<file path="config.mk">
export PLATFORM = ihp-sg13g2
export DESIGN_NAME = mix_ctrl_seq_flat
export DESIGN_NICKNAME = d
export VERILOG_FILES = /design/src/rtl/mix_ctrl_seq_if.sv /design/src/rtl/mix_ctrl_seq.sv /design/src/flat_wrapper.sv
export SDC_FILE = /design/constraint.sdc
export NUM_CORES = 1
export LEC_CHECK = 0
export ABC_AREA = 1
export BUFFER_PORTS_ARGS = -buffer_cell sg13g2_buf_2
export CAP_MARGIN = 20
export CORE_MARGIN = 20
export CORE_UTILIZATION = 53
export CTS_CLUSTER_SIZE = 8
export DETAILED_ROUTE_END_ITERATION = 7
export HOLD_SLACK_MARGIN = 0.1
export PLACE_DENSITY = 0.75
export SYNTH_ARGS = -nofsm -noshare
export SYNTH_HDL_FRONTEND = slang
export SYNTH_SLANG_ARGS = --single-unit
</file>
<file path="constraint.sdc">
create_clock -name clk -period 1.8 [get_ports clk]
set_clock_uncertainty 0.1 [all_clocks]
set_input_delay 0.18 -clock clk [delete_from_list [all_inputs] [get_ports clk]]
set_output_delay 0.18 -clock clk [all_outputs]
set_load 0.02 [all_outputs]
</file>
<file path="src/rtl/mix_ctrl_seq_if.sv">
// Sensor/valve bundle for the sequenced mixing controller.
// The master side drives sensors and commands, and the slave side is the controller.
interface mix_ctrl_seq_if #(
  parameter int unsigned CW = 7
);
  logic          start;
  logic          abort;
  logic          lim;
  logic          min_lvl;
  logic          empty;
  logic [CW-1:0] conc_cur;
  logic [CW-1:0] conc_tgt;
  logic          valve_a;
  logic          valve_b;
  logic          mixer;
  logic          drain;
  logic          busy;
  logic          done;
  logic          fault;
  logic [2:0]    state;

  modport master (
    output start, abort, lim, min_lvl, empty, conc_cur, conc_tgt,
    input  valve_a, valve_b, mixer, drain, busy, done, fault, state
  );

  modport slave (
    input  start, abort, lim, min_lvl, empty, conc_cur, conc_tgt,
    output valve_a, valve_b, mixer, drain, busy, done, fault, state
  );
endinterface

</file>
<file path="src/rtl/mix_ctrl_seq.sv">
// Batch mixing controller: dose to target, mix for a fixed time, drain until empty.
// Every output is registered from the next state, so input-to-output latency is one cycle.
module mix_ctrl_seq #(
  parameter int unsigned CW         = 7,
  parameter int unsigned CMAX       = 100,
  parameter int unsigned TOL        = 0,
  parameter int unsigned MIX_CYCLES = 16,
  parameter int unsigned DRAIN_TO   = 1024
) (
  input logic           clk,
  input logic           rst,
  mix_ctrl_seq_if.slave bus
);

  localparam int unsigned CntMax = (MIX_CYCLES > DRAIN_TO) ? MIX_CYCLES : DRAIN_TO;
  localparam int unsigned CntW   = $clog2(CntMax + 1);

  localparam logic [CntW-1:0] MixLast   = CntW'(MIX_CYCLES - 1);
  localparam logic [CntW-1:0] DrainLast = CntW'(DRAIN_TO - 1);
  localparam logic [CW:0]     CmaxX     = (CW + 1)'(CMAX);
  localparam logic [CW:0]     TolX      = (CW + 1)'(TOL);

  typedef enum logic [2:0] {
    StIdle  = 3'd0,
    StDose  = 3'd1,
    StMix   = 3'd2,
    StDrain = 3'd3,
    StFault = 3'd4
  } state_e;

  state_e          state_q, state_d;
  logic [CntW-1:0] cnt_q, cnt_d;
  logic [CW-1:0]   tgt_q, tgt_d, tgt_sat;

  logic valve_a_q, valve_a_d;
  logic valve_b_q, valve_b_d;
  logic mixer_q, mixer_d;
  logic drain_q, drain_d;
  logic busy_q, busy_d;
  logic done_q, done_d;
  logic fault_q, fault_d;

  // Band limits use one extra bit so tgt + TOL cannot wrap.
  logic [CW:0] tgt_x, cur_x, lo, hi;

  assign tgt_sat = ({1'b0, bus.conc_tgt} > CmaxX) ? CmaxX[CW-1:0] : bus.conc_tgt;

  always_comb begin
    state_d = state_q;
    cnt_d   = cnt_q;
    tgt_d   = tgt_q;
    done_d  = 1'b0;
    unique case (state_q)
      StIdle: begin
        if (bus.start) begin
          tgt_d   = tgt_sat;
          state_d = StDose;
        end
      end
      StDose: begin
        if (bus.abort) begin
          state_d = StDrain;
          cnt_d   = '0;
        end else if (bus.lim) begin
          state_d = StMix;
          cnt_d   = '0;
        end
      end
      StMix: begin
        if (bus.abort || (cnt_q == MixLast)) begin
          state_d = StDrain;
          cnt_d   = '0;
        end else begin
          cnt_d = cnt_q + CntW'(1);
        end
      end
      StDrain: begin
        // Empty takes precedence over a simultaneous timeout.
        if (bus.empty) begin
          state_d = StIdle;
          cnt_d   = '0;
          done_d  = 1'b1;
        end else if (cnt_q == DrainLast) begin
          state_d = StFault;
        end else begin
          cnt_d = cnt_q + CntW'(1);
        end
      end
      StFault: state_d = StFault;
      default: state_d = StIdle;
    endcase
  end

  always_comb begin
    tgt_x = {1'b0, tgt_d};
    cur_x = {1'b0, bus.conc_cur};
    hi    = tgt_x + TolX;
    lo    = (tgt_x >= TolX) ? (tgt_x - TolX) : '0;
  end

  always_comb begin
    valve_a_d = 1'b0;
    valve_b_d = 1'b0;
    mixer_d   = 1'b0;
    drain_d   = 1'b0;
    busy_d    = (state_d != StIdle);
    fault_d   = (state_d == StFault);
    unique case (state_d)
      StDose: begin
        mixer_d = bus.min_lvl;
        if (cur_x < lo) begin
          valve_a_d = 1'b1;
        end else if (cur_x > hi) begin
          valve_b_d = 1'b1;
        end else if (tgt_x == CmaxX) begin
          valve_a_d = 1'b1;
        end else if (tgt_x == '0) begin
          valve_b_d = 1'b1;
        end else begin
          valve_a_d = 1'b1;
          valve_b_d = 1'b1;
        end
      end
      StMix:   mixer_d = 1'b1;
      StDrain: drain_d = 1'b1;
      StFault: drain_d = 1'b1;
      default: ;
    endcase
  end

  always_ff @(posedge clk or posedge rst) begin
    if (rst) begin
      state_q   <= StIdle;
      cnt_q     <= '0;
      tgt_q     <= '0;
      valve_a_q <= 1'b0;
      valve_b_q <= 1'b0;
      mixer_q   <= 1'b0;
      drain_q   <= 1'b0;
      busy_q    <= 1'b0;
      done_q    <= 1'b0;
      fault_q   <= 1'b0;
    end else begin
      state_q   <= state_d;
      cnt_q     <= cnt_d;
      tgt_q     <= tgt_d;
      valve_a_q <= valve_a_d;
      valve_b_q <= valve_b_d;
      mixer_q   <= mixer_d;
      drain_q   <= drain_d;
      busy_q    <= busy_d;
      done_q    <= done_d;
      fault_q   <= fault_d;
    end
  end

  assign bus.valve_a = valve_a_q;
  assign bus.valve_b = valve_b_q;
  assign bus.mixer   = mixer_q;
  assign bus.drain   = drain_q;
  assign bus.busy    = busy_q;
  assign bus.done    = done_q;
  assign bus.fault   = fault_q;
  assign bus.state   = state_q;

endmodule

</file>
<file path="src/flat_wrapper.sv">
// flat-port wrapper written by rule: the top's interface ports become plain ports
module mix_ctrl_seq_flat 
#(
  parameter int unsigned CW         = 7,
  parameter int unsigned CMAX       = 100,
  parameter int unsigned TOL        = 0,
  parameter int unsigned MIX_CYCLES = 16,
  parameter int unsigned DRAIN_TO   = 1024
)
  (clk, rst, bus_start, bus_abort, bus_lim, bus_min_lvl, bus_empty, bus_conc_cur, bus_conc_tgt, bus_valve_a, bus_valve_b, bus_mixer, bus_drain, bus_busy, bus_done, bus_fault, bus_state);
  mix_ctrl_seq_if #(.CW(CW)) bus_i ();
  input logic clk;
  input logic rst;
  input wire logic [$bits(bus_i.start)-1:0] bus_start;
  input wire logic [$bits(bus_i.abort)-1:0] bus_abort;
  input wire logic [$bits(bus_i.lim)-1:0] bus_lim;
  input wire logic [$bits(bus_i.min_lvl)-1:0] bus_min_lvl;
  input wire logic [$bits(bus_i.empty)-1:0] bus_empty;
  input wire logic [$bits(bus_i.conc_cur)-1:0] bus_conc_cur;
  input wire logic [$bits(bus_i.conc_tgt)-1:0] bus_conc_tgt;
  output wire logic [$bits(bus_i.valve_a)-1:0] bus_valve_a;
  output wire logic [$bits(bus_i.valve_b)-1:0] bus_valve_b;
  output wire logic [$bits(bus_i.mixer)-1:0] bus_mixer;
  output wire logic [$bits(bus_i.drain)-1:0] bus_drain;
  output wire logic [$bits(bus_i.busy)-1:0] bus_busy;
  output wire logic [$bits(bus_i.done)-1:0] bus_done;
  output wire logic [$bits(bus_i.fault)-1:0] bus_fault;
  output wire logic [$bits(bus_i.state)-1:0] bus_state;
  assign bus_i.start = bus_start;
  assign bus_i.abort = bus_abort;
  assign bus_i.lim = bus_lim;
  assign bus_i.min_lvl = bus_min_lvl;
  assign bus_i.empty = bus_empty;
  assign bus_i.conc_cur = bus_conc_cur;
  assign bus_i.conc_tgt = bus_conc_tgt;
  assign bus_valve_a = bus_i.valve_a;
  assign bus_valve_b = bus_i.valve_b;
  assign bus_mixer = bus_i.mixer;
  assign bus_drain = bus_i.drain;
  assign bus_busy = bus_i.busy;
  assign bus_done = bus_i.done;
  assign bus_fault = bus_i.fault;
  assign bus_state = bus_i.state;
  mix_ctrl_seq #(.CW(CW), .CMAX(CMAX), .TOL(TOL), .MIX_CYCLES(MIX_CYCLES), .DRAIN_TO(DRAIN_TO)) u_core (.clk(clk), .rst(rst), .bus(bus_i));
endmodule
</file>
==> results of run 1 <==
-- sequential cells by signal (all words and copies together), names as in the netlist --
name	count
u_core.bus.busy	1
u_core.bus.valve_b	1
u_core.bus.drain	1
u_core.bus.fault	1
u_core.tgt_q	7
u_core.bus.done	1
u_core.bus.state	2
u_core.cnt_q	11
u_core.bus.valve_a	1
u_core.bus.mixer	1
-- worst register-to-register path: cells and delay by family (launching register included) --
family	cells	stage delay, ps
DFF	1	230
buffers and inverters	1	160
and+or+nand+nor	14	960
-- area by class of cell --
cell class              instances  area (um^2)  share of cell area, %
flip-flops and latches         27         1323                  41.54
multi-input cells             140         1223                  38.40
repair buffers                 39        355.6                  11.17
inverters                      36        205.0                  6.439
clock buffers                   5        72.58                  2.279
clock inverters                 1        5.443                 0.1709
-- metal layers --
metal | vias up | routed length [um] | share of wire [%]
Metal1 | 758 | - | -
Metal2 | 624 | 2673 | 55
Metal5 | - | 0 | 0
Metal4 | 0 | 96 | 2.0
Metal3 | 16 | 2078 | 43
-- worst max-delay path by stage --
stage,from,endpoint,slack (ps),cells after the start
6_report,u_core.bus.state[1],u_core.bus.valve_b,240,15
5_1_grt,u_core.bus.state[1],u_core.bus.valve_a,20,14
4_1_cts,u_core.bus.state[1],u_core.bus.valve_b,240,15
3_5_place_dp,u_core.bus.state[1],u_core.bus.valve_b,250,15
3_3_place_gp,bus_start,u_core.bus.valve_b,310,17
2_1_floorplan,u_core.bus.fault,u_core.bus.valve_b,440,13
-- report_power, final --
part	switching (mW)	internal [mW]	total, mW
logic	0.433	0.261	0.694
registers	0.0458	1.04	1.09
clock network	0.116	0.104	0.221
-- per-stage QoR --
stage               instance area, um^2  utilization (%)  hold WS [ps]  power [mW]  std cells
floorplan                          2781                -         176.5       1.604        205
global placement                   3074            62.74         190.2       1.770        240
detailed placement                 3074            62.74         207.8       1.793        240
CTS                                3184            65.00         180.9       2.016        248
global route                       3184            65.00         216.6       2.131        248
finish                             3184            65.00         191.1       2.005        248
-- timing repair --
| item | CTS | global route |
|---|---|---|
| hold buffers | 2 | 0 |
| hold endpoints to repair | 2 | 0 |
| setup buffers | 0 | 0 |
-- synth_stat cells (3+ instances only) --
cell type  number
a21oi_1        12
a22oi_1         3
dfrbpq_1       27
inv_1          33
nand2_1        46
nand2b_1        7
nand3_1        11
nor2_1         15
nor2_2          5
nor2b_1         8
nor3_1          6
nor4_1          4
o21ai_1        11
-- logic make-up (layout without fill, tap and decap cells) --
family	count (synthesis)	after routing
XOR/XNOR	1	1
AND/OR/NAND/NOR	112	112
buffers and inverters	38	81
AO/OA/AOI/OAI	27	27
flip-flops	27	27
==> impl_metrics.toml, run 1 <==
[cells_and_area]
mostFrequentLayoutCells = "nand2_1 (46), inv_1 (34), buf_2 (30), dfrbpq_1 (27), nor2_1 (15)"
nNetsFinal = 270
drive_gt1_share_pct = 19.35
fill_cells = 266
antenna_cells = 0
areaGrowthSynthToFinish_pct = 14.48
final_common_cell = "nand2_1"

[drt]
num_vias = 1398
drt-wirelength-per-cell_um = 19.55
dr.pass1.iters = 4
viasPerCell = 5.637
drt_iter0_markers = 55
route.detailed.drc = 0
ant_nets = 0
wirelength_mm = 4.848

[worst_setup_path]
worstPathArrival_ps = 1540
r2r_slack_ps = 240
criticalPathCategory = "reg2reg"
crit_required_ps = 1770
reg2reg_to = "u_core.bus.valve_b"
path_cells = "nor2_2 -> nand2_2 -> buf_1 -> nor2_1 -> nand2_1 -> nand2_1 -> nand2_1 -> nand2_1 -> nor2_1 -> nand2_1 -> nand2_1 -> nand2_1 -> nand2_1 -> nand2_1 -> nor2b_1"
crit_top_cell = "nand2_1"
slowest_stage = "dfrbpq_1"
crit_fanout = 8
reg2reg_depth = 15
worst_setup_path_end_kind = "flop"
critPathBufInv = 1
worst_setup_path_start_kind = "flop"
path_delay_family = "simple AND/OR/NAND/NOR gates"
rr_startpoint = "u_core.bus.state[1]"
critical_path.max_stage_delay_ps = 230

[clock_tree]
clock_sinks = 27
cts_buffer_depth = 2
tritoncts = "done"
root_buffer = "buf_4"
clk_pin_slew_ps = 50
insertion_delay_ps = 190
h-tree-depth = 2
cts_buffers = 5
cts_resized = 0

[grt]
busiest_layer = "Metal2"
grt_pass1_vias = 1420
antenna_found_initial = 0
grtUsagemetal3_pct = 8.482
grt_pass1_wl_mm = 8.085
globalRouteTotalUtil_pct = 5.717
use_metal4_pct = 0
grt_max_degree = 9
grt-ovfl-total = 0
grt_use_metal2_pct = 15.28

[synthesis]
synth_top_cell_by_area = "dfrbpq_1"
ys.flop_type = "dfrbpq_1"
ys_types = 26
synth_top_area_share_pct = 47.56
synth_compound_area_share_pct = 9.129
yosys.area_share.simple_pct = 34.31
muxShareOfSynthArea_pct = 0
synthesis.nets = 226
ys_ff_latch = 27
yosys-top-cells-area = "dfrbpq_1 (48%), nand2_1 (12%), inv_1 (6.5%)"
synth_comb_area_leader = "simple AND/OR/NAND/NOR gates"
ys_seq_area_share_pct = 47.56
synthCells = 205
netlist_area_mm2 = 0.002781
synth_warnings = 1
syn_avg_cell_area_um2 = 13.57
synthXorXnorAreaFrac_pct = 0.5219

[placed_design]
gp_congestion = 0.5341
hpwl_mm = 4.059
dp_slack_ps = 250.9
port_buffers = 30

[die]
core-area_mm2 = 0.004899
ioPinCount = 31
die_w_um = 112.4
start_util_pct = 56.78
dieArea_mm2 = 0.01264
row_count = 18
fp.dieH_um = 112.4
n_tap_cell = 0

[sta]
setup_ws_ps = 236.9
fin_crit_ps = 1563
worst_pin_slew_ps = 228.5
fmax_ghz = 0.6397
period_share_pct = 86.84
report.final.slew_viol_count = 0
rsz0062_at_grt = "false"
relSlewSlack_pct = 90.89
fanout_violations = 0
tns_ps = 0
hold_viol_final = 0
setup_viol = 0

[min_path]
hold_depth = 5
holdPathEnd = "u_core.tgt_q[3]"
hp-class = "in2reg"
hold_start = "bus_conc_tgt[3]"

[power]
p_per_area_mw_per_mm2 = 629.7
p_leak_nw = 121.2
vdd_drop_max_v = 0.007290

[flow_run]
maxCapViolCount = 0

[outcome]
status = "complete, no violations"
(Power assumes the default switching activity.)
==> inputs of run 2 (changes only) <==
Settings changed: CAP_MARGIN 20 to unset, CELL_PAD_IN_SITES_DETAIL_PLACEMENT set to 0, CELL_PAD_IN_SITES_GLOBAL_PLACEMENT set to 2, CORE_UTILIZATION 53 to 34, PLACE_DENSITY 0.75 to 0.77, RECOVER_POWER set to 100.
==> run 2 against run 1 <==
Compared with the run above: flip-flop and latch count did not move; worst setup slack got worse by 15 ps; via count fell by 5.7%; combinational power hardly changed; critical path depth down 3; non-clock buffer count grew 1; sequential power hardly changed; register-to-register slack about the same; worst hold slack lost 20 ps; global-route usage down 1.2 points; total power is 0.26% higher; largest cell class unchanged; highest routed layer unchanged.
==> impl_metrics.toml, run 2 (same netlist as run 1, synthesis figures left out) <==
[sta]
fmax_ghz = 0.6338
hold_slack_ps = 171.5
fin_crit_ps = 1578
fanout_violations = 0
period_share_pct = 87.66
tns_ps = 0
report.final.slew_viol_count = 0
hold_viol_final = 0
relSlewSlack_pct = 90.66
setup_viol = 0
rsz0062_at_grt = "false"
worst_pin_slew_ps = 234.2

[cells_and_area]
antenna_cells = 0
drive_gt1_share_pct = 14.06
mostFrequentLayoutCells = "nand2_1 (46), inv_1 (35), dfrbpq_1 (27), buf_2 (20), buf_1 (18)"
fill_cells = 532
areaGrowthSynthToFinish_pct = 13.83
largest_reg_flops = 11
nNetsFinal = 271
finalNonFillerCells = 249
final_common_cell = "nand2_1"
top_register = "u_core.cnt_q"

[grt]
globalRouteTotalUtil_pct = 4.495
grt_max_degree = 9
grt-ovfl-total = 0
antenna_found_initial = 0
grt_pass1_wl_mm = 8.560
grt_pass1_vias = 1404

[flow_run]
maxCapViolCount = 0

[placed_design]
hpwl_mm = 4.255
gp_congestion = 0.5010
post-place-cells = 241
port_buffers = 30

[clock_tree]
tritoncts = "done"
clock_sinks = 27
post-cts-setup-buffers = 0
root_buffer = "buf_4"
h-tree-depth = 2
insertion_delay_ps = 200
cts_resized = 0
clk_pin_slew_ps = 50
cts_buffers = 5
cts_buffer_depth = 2

[drt]
dr_wl_metal3_mm = 2.237
drt_iter0_markers = 52
ant_nets = 0
viasPerCell = 5.293
dr.pass1.iters = 4
drt-wirelength-per-cell_um = 21.12
route.detailed.drc = 0
num_vias = 1318
wirelength_mm = 5.258
wl_metal2_mm = 2.992
metal4_length_um = 28

[worst_setup_path]
crit_top_cell = "nor2_1"
slowest_stage = "dfrbpq_1"
path_delay_family = "simple AND/OR/NAND/NOR gates"
worstPathArrival_ps = 1570
r2r_slack_ps = 220
criticalPathCategory = "reg2reg"
critPathBufInv = 1
path_cells = "nand3_1 -> nor2_1 -> and2_1 -> nand3_1 -> nor2_1 -> nor2_2 -> inv_1 -> nor2_2 -> nand3_1 -> nor2_1 -> nor2_1 -> nor2_1"
rr_startpoint = "u_core.cnt_q[1]"
worst_setup_path_end_kind = "flop"
crit_fanout = 6
critical_path.max_stage_delay_ps = 220
worst_setup_path_start_kind = "flop"
reg2reg_to = "u_core.cnt_q[4]"
reg2reg_depth = 12
crit_required_ps = 1790

[outcome]
status = "complete, no violations"

[die]
row_count = 23
start_util_pct = 35.45
ioPinCount = 31
die_w_um = 130.4
fp.dieH_um = 130.4
dieArea_mm2 = 0.01702
n_tap_cell = 0
core-area_mm2 = 0.007845

[min_path]
hold_depth = 5
holdPathEnd = "u_core.tgt_q[3]"
hold_start = "bus_conc_tgt[3]"
hp-class = "in2reg"

[power]
p_per_area_mw_per_mm2 = 635.0
p_leak_nw = 297.1
power.total_mw = 2.010
vdd_drop_max_v = 0.01112
run 2: cell types whose count changed in the layout (fill, tap and decap cells not counted):
cell / delta
buf_1: +11
and2_2: -1
inv_1: +1
inv_2: -1
nor2_1: +1
and2_1: +1
nor2_2: -1
buf_2: -10
run 2: timing repair:
item                       4_1_cts  5_1_grt
hold endpoints to repair         2        0
setup endpoints to repair        0        0
hold buffers                     2        0
run 2: layout make-up:
| cell class | instances | area [um^2] | area share (%) |
|---|---|---|---|
| multi-input cells | 140 | 1217 | 38.45 |
| flip-flops and latches | 27 | 1323 | 41.78 |
| inverters | 36 | 203.2 | 6.418 |
| repair buffers | 40 | 344.7 | 10.89 |
| clock buffers | 5 | 72.58 | 2.292 |
| clock inverters | 1 | 5.443 | 0.1719 |
run 2: power by group:
part | internal (mW) | switching [mW] | total, mW
logic | 0.248 | 0.443 | 0.691
clock network | 0.105 | 0.130 | 0.234
registers | 1.04 | 0.0408 | 1.08
total | 1.40 | 0.614 | 2.01
run 2: metal layers:
| metal | up-vias | share of wire [%] | track usage, % |
|---|---|---|---|
| Metal5 | - | 0 | 0 |
| Metal1 | 757 | - | - |
| Metal3 | 6 | 43 | 6.930 |
| Metal4 | 0 | 0.53 | 0 |
| Metal2 | 555 | 57 | 11.66 |
run 2: worst max-delay path by stage:
stage	from	endpoint	slack, ps	cells after the start
after CTS	u_core.bus.state[1]	u_core.bus.valve_b	220	15
final	u_core.cnt_q[1]	u_core.cnt_q[4]	220	12
after detailed placement	bus_start	u_core.bus.valve_b	240	16
after global routing	u_core.cnt_q[1]	u_core.cnt_q[4]	20	12
after global placement	bus_start	u_core.bus.valve_b	230	17
after floorplan	u_core.bus.fault	u_core.bus.valve_b	440	13
run 2: per-stage QoR:
step,setup WS [ps],utilization (%),cell area (um^2)
after floorplan,436.8,-,2781
after global placement,229.9,39.27,3081
after detailed placement,238.3,39.27,3081
after CTS,217.2,40.68,3192
after global routing,18.65,40.36,3166
final,222.1,40.36,3166
run 2: tightest hold or removal path, stage by stage:
cell and delay, ps:
buf_2 60, inv_1 30, nor3_1 40, a21oi_1 70, inv_1 60
==> inputs of run 3 (changes only) <==
Settings changed: CORE_UTILIZATION 34 to 37, PLACE_DENSITY 0.77 to 0.83.
Clock period 1.8 ns to 2 ns, I/O delays scaled along.
==> run 3 against run 2 <==
Compared with the run above: global-route usage barely moved; worst hold slack lost 42 ps; total power fell by 11%; non-clock buffer count decreased by 1; worst setup slack better by 130 ps; clock power shrank 13%; final area shrank 0.63%; flip-flop and latch count stayed put; wire length shrank 5.2%; critical path depth is 3 higher; die area decreased by 5.7%; count of clock-buffer cells in the layout did not move.
==> impl_metrics.toml, run 3 (same netlist as run 1, synthesis figures left out) <==
[outcome]
status = "complete, no violations"

[clock_tree]
insertion_delay_ps = 190
cts_buffers = 5
h-tree-depth = 2
tritoncts = "done"
root_buffer = "buf_4"
cts_resized = 0
post-cts-setup-buffers = 0
cts_buffer_depth = 2
clock_sinks = 27
clk_pin_slew_ps = 50

[die]
n_tap_cell = 0
die_w_um = 126.7
fp.dieH_um = 126.7
dieArea_mm2 = 0.01605
ioPinCount = 31
core-area_mm2 = 0.007185
row_count = 22
start_util_pct = 38.71

[grt]
grt_pass1_vias = 1408
grt_max_degree = 9
antenna_found_initial = 0
grt_pass1_wl_mm = 7.956
grt-ovfl-total = 0
globalRouteTotalUtil_pct = 4.464

[placed_design]
port_buffers = 30
gp_congestion = 0.4839
post-place-cells = 240
dp_slack_ps = 388.1
hpwl_mm = 4.141
post_dp_cell_area_mm2 = 0.003074

[min_path]
hp-class = "in2async"

[worst_setup_path]
worst_setup_path_end_kind = "flop"
crit_start = "u_core.bus.state[1]"
worstPathArrival_ps = 1630
reg2reg_to = "u_core.bus.valve_b"
rr_startpoint = "u_core.bus.state[1]"
slowest_stage = "dfrbpq_1"
critical_path.max_stage_delay_ps = 220
crit_required_ps = 1970
crit_top_cell = "nand2_1"
path_cells = "nor2_1 -> nand2_1 -> buf_1 -> nor2_1 -> nand2_1 -> nand2_1 -> nand2_1 -> nand2_1 -> nor2_1 -> nand2_1 -> nand2_1 -> nand2_1 -> nand2_1 -> nand2_1 -> nor2b_1"
cp-endpoint = "u_core.bus.valve_b"
worst_setup_path_start_kind = "flop"
reg2reg_depth = 15
criticalPathCategory = "reg2reg"
r2r_slack_ps = 350
crit_fanout = 8

[power]
p_per_area_mw_per_mm2 = 567.7
vdd_drop_max_v = 0.007848
power.total_mw = 1.786
p_leak_nw = 261.2

[drt]
wirelength_mm = 4.982
dr.pass1.iters = 4
drt-wirelength-per-cell_um = 20.09
viasPerCell = 5.419
drt_iter0_markers = 25
ant_nets = 0
route.detailed.drc = 0
num_vias = 1344

[sta]
tns_ps = 0
worst_pin_slew_ps = 284.6
setup_ws_ps = 347.5
hold_viol_final = 0
period_share_pct = 82.62
relSlewSlack_pct = 88.65
setup_viol = 0
fmax_ghz = 0.6052
fanout_violations = 0
hold_slack_ps = 129.6
rsz0062_at_grt = "false"
report.final.slew_viol_count = 0
fin_crit_ps = 1652

[cells_and_area]
nNetsFinal = 270
fill_cells = 463
final_common_cell = "nand2_1"
finalNonFillerCells = 248
final_core_util_pct = 43.79
drive_gt1_share_pct = 12.90
antenna_cells = 0
top_register = "u_core.cnt_q"
mostFrequentLayoutCells = "nand2_1 (47), inv_1 (34), dfrbpq_1 (27), buf_2 (20), nor2_1 (19)"
areaGrowthSynthToFinish_pct = 13.11
fin_area_mm2 = 0.003146
largest_reg_flops = 11

[flow_run]
maxCapViolCount = 0
-- run 3: cell types whose count changed in the layout (fill, tap and decap cells not counted), sizes merged --
cell  change
buf       -1
-- run 3: area by class of cell --
type	instances	area (um^2)	share of cell area, %
multi-input cells	140	1203	38.24
clock inverters	1	5.443	0.1730
inverters	36	205.0	6.517
repair buffers	39	337.5	10.73
flip-flops and latches	27	1323	42.04
clock buffers	5	72.58	2.307
-- run 3: what timing repair did --
action / CTS / global route
hold buffers: 2 / 0
hold endpoints to repair: 2 / 0
setup endpoints to repair: 0 / 0
-- run 3: worst min path at each step --
stage | endpoint | slack, ps | cells after the start | startpoint
floorplan | u_core.cnt_q[2] | 180 | 2 | u_core.cnt_q[2]
global placement | u_core.cnt_q[2] | 200 | 2 | u_core.cnt_q[2]
detailed placement | u_core.cnt_q[2] | 190 | 2 | u_core.cnt_q[2]
CTS | u_core.cnt_q[1] | 130 | 2 | rst
global route | u_core.cnt_q[1] | 130 | 2 | rst
finish | u_core.cnt_q[1] | 130 | 2 | rst
-- run 3: routing by layer --
layer / global-route usage [%] / vias up / routed length, um
Metal2: 9.896 / 584 / 2437
Metal5: 0 / - / 0
Metal4: 0 / 0 / 11
Metal1: - / 754 / -
Metal3: 8.143 / 6 / 2533
-- run 3: worst max-delay path: cells and delay by family (launching register included) --
family / cells / cell delay (ps)
DFF: 1 / 220
buffers and inverters: 1 / 180
and+or+nand+nor: 14 / 1040
-- run 3: where the power goes --
part | switching (mW) | total (mW) | internal (mW)
Clock | 0.110 | 0.204 | 0.0940
Sequential | 0.0366 | 0.976 | 0.940
Combinational | 0.389 | 0.605 | 0.216
